===== src/rtl/alu_pipe_pkg.sv =====
// alu_pipe_pkg: shared opcode, FSM state and flag types for alu_pipe
package alu_pipe_pkg;

    typedef enum logic [2:0] {
        OP_ADD = 3'd0,
        OP_SUB = 3'd1,
        OP_OR  = 3'd2,
        OP_AND = 3'd3,
        OP_XOR = 3'd4,
        OP_SLL = 3'd5,
        OP_SRL = 3'd6,
        OP_MUL = 3'd7
    } op_e;

    typedef enum logic [1:0] {
        IDLE = 2'd0,
        BUSY = 2'd1,
        HOLD = 2'd2
    } state_e;

    typedef struct packed {
        logic carry;
        logic overflow;
        logic zero;
        logic negative;
    } flags_t;

endpackage


===== src/rtl/alu_mul_iter.sv =====
// alu_mul_iter: WIDTH-cycle iterative unsigned shift-add multiplier
// Ports: clk, rst_n (async active-low), start (latch a/b and begin),
//        a, b (operands), done (high during the final iteration cycle),
//        product (2*WIDTH-bit result, valid while done is high)
module alu_mul_iter #(
    parameter int WIDTH = 32
) (
    input  logic                 clk,
    input  logic                 rst_n,
    input  logic                 start,
    input  logic [WIDTH-1:0]     a,
    input  logic [WIDTH-1:0]     b,
    output logic                 done,
    output logic [2*WIDTH-1:0]   product
);

    localparam int SHW = $clog2(WIDTH);

    logic [2*WIDTH-1:0] mcand;
    logic [2*WIDTH-1:0] acc;
    logic [WIDTH-1:0]   mplier;
    logic [SHW-1:0]     cnt;
    logic               busy;

    // product includes the current iteration's partial sum, so the
    // owner can capture the full result on the same edge done is seen
    assign product = acc + (mplier[0] ? mcand : '0);
    assign done    = busy & (cnt == SHW'(WIDTH - 1));

    always_ff @(posedge clk or negedge rst_n) begin
        if (!rst_n) begin
            mcand  <= '0;
            acc    <= '0;
            mplier <= '0;
            cnt    <= '0;
            busy   <= 1'b0;
        end else if (start) begin
            mcand  <= {{WIDTH{1'b0}}, a};
            acc    <= '0;
            mplier <= b;
            cnt    <= '0;
            busy   <= 1'b1;
        end else if (busy) begin
            acc    <= product;
            mcand  <= mcand << 1;
            mplier <= mplier >> 1;
            cnt    <= cnt + 1'b1;
            busy   <= ~done;
        end
    end

endmodule


===== src/rtl/alu_pipe.sv =====
// alu_pipe: clocked WIDTH-bit ALU with valid/ready handshakes and iterative MUL
// Ports: clk, rst_n (async active-low)
//        in_valid/in_ready, a, b, cin, op : operand issue handshake
//        out_valid/out_ready, result      : writeback handshake
//        carry, overflow, zero, negative  : flags registered with result
module alu_pipe #(
    parameter int WIDTH = 32
) (
    input  logic              clk,
    input  logic              rst_n,
    input  logic              in_valid,
    output logic              in_ready,
    input  logic [WIDTH-1:0]  a,
    input  logic [WIDTH-1:0]  b,
    input  logic              cin,
    input  logic [2:0]        op,
    output logic              out_valid,
    input  logic              out_ready,
    output logic [WIDTH-1:0]  result,
    output logic              carry,
    output logic              overflow,
    output logic              zero,
    output logic              negative
);

    import alu_pipe_pkg::*;

    localparam int SHW = $clog2(WIDTH);

    state_e             state, state_n;
    flags_t             flags, flags_n;
    op_e                opc;
    logic [WIDTH-1:0]   res_n, alu_r;
    logic               alu_c, alu_v;
    logic [WIDTH:0]     sum, diff;
    logic [2*WIDTH-1:0] prod;
    logic               mul_done, accept, is_mul, load;

    assign opc      = op_e'(op);
    assign is_mul   = opc == OP_MUL;
    // ready follows out_ready combinationally so HOLD can drain and refill in one cycle
    assign in_ready = rst_n & ((state == IDLE) | ((state == HOLD) & out_ready));
    assign accept   = in_valid & in_ready;

    // borrow of a - b - cin appears as bit WIDTH of the extended difference
    assign sum  = {1'b0, a} + {1'b0, b} + {{WIDTH{1'b0}}, cin};
    assign diff = {1'b0, a} - {1'b0, b} - {{WIDTH{1'b0}}, cin};

    alu_mul_iter #(.WIDTH(WIDTH)) u_mul (
        .clk     (clk),
        .rst_n   (rst_n),
        .start   (accept & is_mul),
        .a       (a),
        .b       (b),
        .done    (mul_done),
        .product (prod)
    );

    always_comb begin
        alu_r = '0;
        alu_c = 1'b0;
        alu_v = 1'b0;
        case (opc)
            OP_ADD: begin
                alu_r = sum[WIDTH-1:0];
                alu_c = sum[WIDTH];
                alu_v = (a[WIDTH-1] == b[WIDTH-1]) & (sum[WIDTH-1] != a[WIDTH-1]);
            end
            OP_SUB: begin
                alu_r = diff[WIDTH-1:0];
                alu_c = diff[WIDTH];
                alu_v = (a[WIDTH-1] != b[WIDTH-1]) & (diff[WIDTH-1] != a[WIDTH-1]);
            end
            OP_OR:   alu_r = a | b;
            OP_AND:  alu_r = a & b;
            OP_XOR:  alu_r = a ^ b;
            OP_SLL:  alu_r = a << b[SHW-1:0];
            OP_SRL:  alu_r = a >> b[SHW-1:0];
            default: alu_r = '0;
        endcase
    end

    always_comb begin
        res_n            = (state == BUSY) ? prod[WIDTH-1:0] : alu_r;
        flags_n.carry    = (state == BUSY) ? |prod[2*WIDTH-1:WIDTH] : alu_c;
        flags_n.overflow = (state == BUSY) ? 1'b0 : alu_v;
        flags_n.zero     = res_n == '0;
        flags_n.negative = res_n[WIDTH-1];
    end

    always_comb begin
        state_n = state;
        load    = 1'b0;
        case (state)
            IDLE: if (accept) begin
                state_n = is_mul ? BUSY : HOLD;
                load    = ~is_mul;
            end
            BUSY: if (mul_done) begin
                state_n = HOLD;
                load    = 1'b1;
            end
            HOLD: if (out_ready) begin
                state_n = accept ? (is_mul ? BUSY : HOLD) : IDLE;
                load    = accept & ~is_mul;
            end
            default: state_n = IDLE;
        endcase
    end

    always_ff @(posedge clk or negedge rst_n) begin
        if (!rst_n) begin
            state  <= IDLE;
            result <= '0;
            flags  <= '0;
        end else begin
            state <= state_n;
            if (load) begin
                result <= res_n;
                flags  <= flags_n;
            end
        end
    end

    assign out_valid = state == HOLD;
    assign carry     = flags.carry;
    assign overflow  = flags.overflow;
    assign zero      = flags.zero;
    assign negative  = flags.negative;

endmodule


===== config.mk =====
export PLATFORM = asap7
export DESIGN_NAME = alu_pipe
export DESIGN_NICKNAME = d
export VERILOG_FILES = /design/src/rtl/alu_pipe_pkg.sv /design/src/rtl/alu_mul_iter.sv /design/src/rtl/alu_pipe.sv
export SDC_FILE = /design/constraint.sdc
export NUM_CORES = 1
export LEC_CHECK = 0
export BUFFER_PORTS_ARGS = -buffer_cell BUFx2_ASAP7_75t_R
export CAP_MARGIN = 40
export CORE_ASPECT_RATIO = 1.25
export CORE_MARGIN = 2.5
export CORE_UTILIZATION = 58
export CORNER = BC
export CTS_BUF_LIST = BUFx4_ASAP7_75t_R BUFx8_ASAP7_75t_R
export CTS_CLUSTER_SIZE = 25
export DETAILED_ROUTE_END_ITERATION = 6
export PLACE_DENSITY_LB_ADDON = 0.3
export SLEW_MARGIN = 5
export SYNTH_ARGS = -nofsm -noshare
export SYNTH_HDL_FRONTEND = slang
export SYNTH_SLANG_ARGS = --single-unit

===== constraint.sdc =====
# times in ps, capacitances in fF
create_clock -name clk -period 605 [get_ports clk]
set_clock_uncertainty 5 [all_clocks]
set_input_delay 30.25 -clock clk [delete_from_list [all_inputs] [get_ports clk]]
set_output_delay 30.25 -clock clk [all_outputs]
set_load 1 [all_outputs]

### After elaboration in Yosys (flattened, before gate mapping)

Index checks and enable logic that the tools add are counted.

* div/mod/pow operators: 0
* muxes and demuxes: 27
* shifts and indexed selects: 2
* $mul: 0
* add/sub/neg operators: 6
* equal/unequal tests: 17
* order comparisons: 0
* bitwise gates (word level): 14
* reduce and logical (&&, ||, !) cells: 6

Operators by type and width (count)
* two-way mux 64 bit: 5
* case mux 32 bit (7 select lines): 1
* two-way mux 32 bit: 3
* adder 64 bit: 1
* adder 32 x 32 -> 33 bit: 1
* adder 33 x 1 -> 33 bit: 1
* subtractor 32 x 32 -> 33 bit: 1
* subtractor 33 x 1 -> 33 bit: 1
* AND 32 bit: 1
* zero test 32 bit: 1
* bitwise OR 32 bit: 1
* OR reduction 32 bit: 1
* << shifter 32 x 5 -> 32 bit: 1
* >> shifter 32 x 5 -> 32 bit: 1
* bitwise XOR 32 bit: 1
* equality test 3 bit (second input constant): 4
* two-way mux 2 bit: 5
* two-way mux 5 bit: 2
* AND 1 bit: 8
* two-way mux 1 bit: 7
* equality test 3 x 2 -> 1 bit (second input constant): 2
* case mux 2 bit (3 select lines): 1
* adder 5 x 1 -> 5 bit (second input constant): 1
* equality test 5 bit (second input constant): 1
* 15 further kinds: 20

* word-level logic and storage cells: 83
* memories kept: 0
* memory bits (read-only): 0
* bits in writable memories: 0
* bits in latches: 0
* input bits: 72
* output and inout bits: 38
* flip-flop bits (word level): 204

### Longest topological paths before layout

* word-level depth: 8
* mapped depth: 23
* depth with buffers taken out: 16

### Hierarchy

From an unflattened synthesis, not the netlist that was laid out.

* cell total of the unflattened synthesis: 3921
* area, all modules: 453.773 µm²

By module, submodules not included
* alu_mul_iter: times used 1, seq. area each 62.927 µm², cells an instance 2026, area each 250.018 µm²
* alu_pipe: times used 1, seq. area each 14.026 µm², cells an instance 1895, area each 203.756 µm²

### Worst setup path before layout

No wires, ideal clock.

* kind: flip-flop to flip-flop
* start point: register u_mul.mplier[0]
* end point: register flags (netlist bit zero)
* data required time: 585.0 ps
* stages on the path, launching flop included: 23
* buffers on the path: 8
* path slack: 3.8 ps
* arrival time: 581.2 ps
* library setup time: 15.0 ps
* period minus slack after synthesis: 601.2 ps
* cells stage by stage: DFFASRHQNx1 BUFx6f BUFx3 BUFx2 BUFx3 BUFx2 BUFx3 BUFx2 BUFx2 OR2x2 FAx1 INVx1 AO221x1 OA221x2 OA211x2 OA31x2 XNOR2x2 AO32x1 AND5x1 AND5x1 AND5x1 AND5x1 AO32x1

* cells in the longest elaborated chain, start to end: 4

RTL lines
* start, declared: line alu_mul_iter.sv:21 `logic [WIDTH-1:0] mplier;`
* start signal, assigned: line alu_mul_iter.sv:46 `mplier <= mplier >> 1;`
* two-way mux 64 bit: line alu_mul_iter.sv:27 `assign product = acc + (mplier[0] ? mcand : '0);`
* adder 64 bit: line alu_mul_iter.sv:27
* two-way mux 32 bit: line alu_pipe.sv:84 `res_n = (state == BUSY) ? prod[WIDTH-1:0] : alu_r;`
* zero test 32 bit: line alu_pipe.sv:87 `flags_n.zero = res_n == '0;`
* end signal, assigned: line alu_pipe.sv:120 `flags <= flags_n;`
* end, declared: line alu_pipe.sv:31 `flags_t flags, flags_n;`

Every way passes these cells.
A chain may end at the register's enable or synchronous reset.

### Final worst setup path

* start point: register u_mul.mplier[0]
* end point: register flags (netlist bit carry)

* cells in the longest elaborated chain, start to end: 4

RTL lines
* two-way mux 64 bit: line alu_mul_iter.sv:27
* adder 64 bit: line alu_mul_iter.sv:27
* OR reduction 32 bit: line alu_pipe.sv:85 `flags_n.carry = (state == BUSY) ? |prod[2*WIDTH-1:WIDTH] : alu_c;`
* two-way mux 1 bit: line alu_pipe.sv:85

Every way passes these cells.

==> results.py <==
metrics = {
    "timing": {
        "fmax_ghz": 2.02,
        "setup_tns_ps": 0,
        "maxSlewViolCount": 0,
        "rsz0062_at_grt": "no",
        "worst_pin_slew_ps": 210,
        "max_slew_margin": 0.343,
        "finalCritPeriodShare": 0.819,
        "fin_crit_ps": 495,
        "hold_viol": 0,
        "setup_viol": 0,
    },
    "drt": {
        "dr_total_vias": 36600,
        "ant_nets": 0,
        "m4_length_um": 1710,
        "drt-m2-wl_um": 3430,
        "drt_iter0_markers": 1294,
        "m3WireLength_um": 6510,
        "drc_errors": 0,
        "via_per_inst": 9.09,
        "first_pass_iters": 6,
        "wirelength_um": 12400,
        "detail_route.wl_per_cell_um": 3.09,
    },
    "floorplanning": {
        "core-area_um2": 723,
        "die_width_um": 29.2,
        "pin_count": 110,
        "row_count": 111,
        "dieArea_um2": 1030,
        "initial_core_util": 0.587,
        "die_y_um": 35.2,
    },
    "power": {
        "peakVddDrop_v": 0.00643,
        "power_uw": 6800,
        "powerDensity_nw_per_um2": 15400,
        "p_leak_uw": 0.278,
    },
    "logic_synthesis": {
        "ys.flop_type": "DFFASRHQNx1",
        "avgSynthCellArea_um2": 0.117,
        "yosysSeqAreaShare": 0.181,
        "synth.distinct_cells": 47,
        "ys_ff_latch": 203,
        "ys_async_sr_fraction": 1.00,
        "synth_cells": 3639,
        "netlist_area_um2": 424,
        "yosys_warnings": 1,
    },
    "clock_tree": {
        "cts_buffer_depth": 3,
        "root_buffer": "BUFx8",
        "clock_sinks": 203,
        "htreeDepth": 1,
        "cts_setup_buffers": 0,
        "cts_resized": 0,
        "cts_tree": "built",
        "clk_latency_ps": 66,
        "cts_buffers": 25,
        "clk_pin_slew_worst_paths_ps": 14,
    },
    "place": {
        "dp_hpwl_um": 9650,
        "gp_congestion": 0.744,
        "port_buffers": 109,
    },
    "worst_setup_path": {
        "path_cells": "BUFx6f -> OR5x1 -> AO33x2 -> OR3x1 -> OR5x1 -> AO21x1 -> AND3x2 -> OA211x2 -> XNOR2x1 -> OR4x1 -> OR4x1 -> OR5x1 -> OA211x2",
        "rrSetupSlack_ps": 110,
        "startpoint_type": "flop",
        "arrival_ps": 551,
        "cp-end-kind": "flop",
        "r2r_end": "carry$_DFFE_PN0P_",
        "path_delay_family": "simple AND/OR/NAND/NOR gates",
        "cpMostUsedCell": "OR5x1",
        "critical_path_class": "flop to flop",
        "rr_startpoint": "u_mul.mplier[0]$_DFFE_PN0P_",
        "critPathSlowestCell": "DFFASRHQNx1",
        "cp_max_fo": 63,
        "worst-path-buf-inv": 1,
        "cp.required_ps": 660,
        "worstRegToRegCells": 13,
        "slowest_delay_ps": 70,
    },
    "outcome": {
        "run_status": "finished clean",
    },
    "global_route": {
        "grt_pass1_vias": 31300,
        "grt_use_total": 0.138,
        "grt_start_max_net_pins": 88,
        "overflow": 0,
        "grt_pass1_wl_um": 18000,
    },
    "finish": {
        "area_growth_pct": 4.09,
        "final_nets": 3863,
        "drive_above_1_share": 0.428,
        "nFillCells": 4201,
        "final_common_cell": "AO21x1",
        "diodes": 0,
        "mostFrequentLayoutCells": "AO21x1 (334), INVx1 (263), OA21x2 (256), NAND2x1 (248), XNOR2x2 (247)",
    },
    "worst_hold_path": {
        "whs_path_depth": 3,
        "hold_class": "input pin to flop",
        "whs_endpoint": "u_mul.mcand[19]$_DFFE_PN0P_",
        "hold_start": "a[19]",
    },
    "run": {
        "max_cap_viol_count": 0,
    },
}
[per-layer routing]
metal | global-route usage | share of wire
M2 | 0.267 | 0.28
M3 | 0.310 | 0.52
M4 | 0.0338 | 0.14
M5 | 0.0538 | 0.062
M6 | 0 | 0.00080
M7 | 0 | 0.00048
[where the power goes]
group / switching [µW] / total, µW / internal [µW]
Sequential: 408 / 1260 / 848
Combinational: 2320 / 5090 / 2770
Clock: 195 / 455 / 260
[stage by stage]
stage          instance area [µm²]  setup slack, ps  instances  utilization  hold slack, ps
3_5_place_dp                   428              130       3887        0.592            33.9
4_1_cts                        442              128       4023        0.611          0.0418
6_report                       442              110       4023        0.611            5.26
3_3_place_gp                   427              133       3883        0.590            34.4
2_1_floorplan                  433             3.84       3841            -            8.35
5_1_grt                        442              115       4023        0.611            1.26
[synthesized netlist by cell type, types with 3 or more instances]
| cell | number | share of area |
|---|---|---|
| OA31x2 | 15 | 0.0077 |
| OA22x2 | 25 | 0.0086 |
| OA21x2 | 256 | 0.062 |
| AND4x1 | 28 | 0.0067 |
| XOR2x2 | 43 | 0.016 |
| FAx1 | 5 | 0.0024 |
| NOR3x1 | 3 | 0.0011 |
| AO32x1 | 26 | 0.0071 |
| AO31x2 | 10 | 0.0055 |
| OA33x2 | 4 | 0.0014 |
| NAND2x1 | 248 | 0.051 |
| BUFx3 | 24 | 0.0049 |
| OR4x1 | 72 | 0.017 |
| NAND3x1 | 11 | 0.0042 |
| AND5x1 | 12 | 0.0033 |
| AO22x1 | 43 | 0.013 |
| OR2x2 | 151 | 0.031 |
| OR3x1 | 169 | 0.035 |
| AO221x1 | 49 | 0.017 |
| AO33x2 | 14 | 0.0048 |
| AO211x2 | 9 | 0.0049 |
| MAJx2 | 81 | 0.025 |
| OAI22x1 | 11 | 0.0038 |
| AOI211x1 | 8 | 0.0033 |
| OAI21x1 | 58 | 0.016 |
| OA211x2 | 232 | 0.064 |
| OA222x2 | 17 | 0.0070 |
| DFFASRHQNx1 | 203 | 0.18 |
| AOI22x1 | 14 | 0.0048 |
| BUFx2 | 294 | 0.051 |
| OR5x1 | 49 | 0.013 |
| NOR2x1 | 173 | 0.036 |
| AO21x1 | 334 | 0.069 |
| AND2x2 | 228 | 0.047 |
| AOI21x1 | 68 | 0.019 |
| AOI221x1 | 9 | 0.0043 |
| OA221x2 | 8 | 0.0044 |
| AND3x1 | 114 | 0.023 |
| INVx1 | 264 | 0.027 |
| XNOR2x2 | 247 | 0.093 |
[flip-flops by register name, summed over array words and instances, names as in the netlist]
name and cells:
result 32, u_mul.cnt 5, zero 1, u_mul.acc 64
overflow 1, state 2, u_mul.busy 1, u_mul.mplier 32
carry 1, u_mul.mcand 64
[area by class of cell]
| cell class | instances | area [µm²] | area share |
|---|---|---|---|
| Multi-Input combinational cell | 2848 | 312 | 0.706 |
| Tie cell | 203 | 8.88 | 0.0201 |
| Clock inverter | 5 | 0.350 | 0.000792 |
| Clock buffer | 37 | 6.11 | 0.0138 |
| Inverter | 265 | 11.6 | 0.0263 |
| Tap cell | 222 | 6.47 | 0.0147 |
| Sequential cell | 203 | 77.0 | 0.174 |
| Timing Repair Buffer | 240 | 19.5 | 0.0441 |
[tightest hold or removal path, cell delays in order]
cell    delay, ps
BUFx2          11
BUFx2          25
AO21x1         21
[what timing repair did]
item,CTS,global route
endpoints found under the setup margin,0,0
hold endpoints to repair,99,0
hold buffers,94,0
[worst max path at each step]
stage	depth (start not counted)	startpoint	slack, ps	endpoint
2_1_floorplan	22	u_mul.mplier[0]$_DFFE_PN0P_	4	zero$_DFFE_PN0P_
3_3_place_gp	17	b[0]	133	zero$_DFFE_PN0P_
3_5_place_dp	14	u_mul.mplier[0]$_DFFE_PN0P_	130	zero$_DFFE_PN0P_
4_1_cts	14	u_mul.mplier[0]$_DFFE_PN0P_	128	zero$_DFFE_PN0P_
5_1_grt	13	u_mul.mplier[0]$_DFFE_PN0P_	115	carry$_DFFE_PN0P_
6_report	13	u_mul.mplier[0]$_DFFE_PN0P_	110	carry$_DFFE_PN0P_
[cells by family (layout without fill, tap and decap cells)]
group	after synthesis	in the layout	share of synthesized area
other	1	203	0.000103
AO/OA/AOI/OAI	1211	1211	0.327
XOR/XNOR	292	292	0.110
AND/OR/NAND/NOR	1259	1259	0.270
adder cells (fa/ha/maj)	86	86	0.0275
flip-flops	203	203	0.181
buffers and inverters	587	547	0.0840
Power figures use the tool's default switching activity.
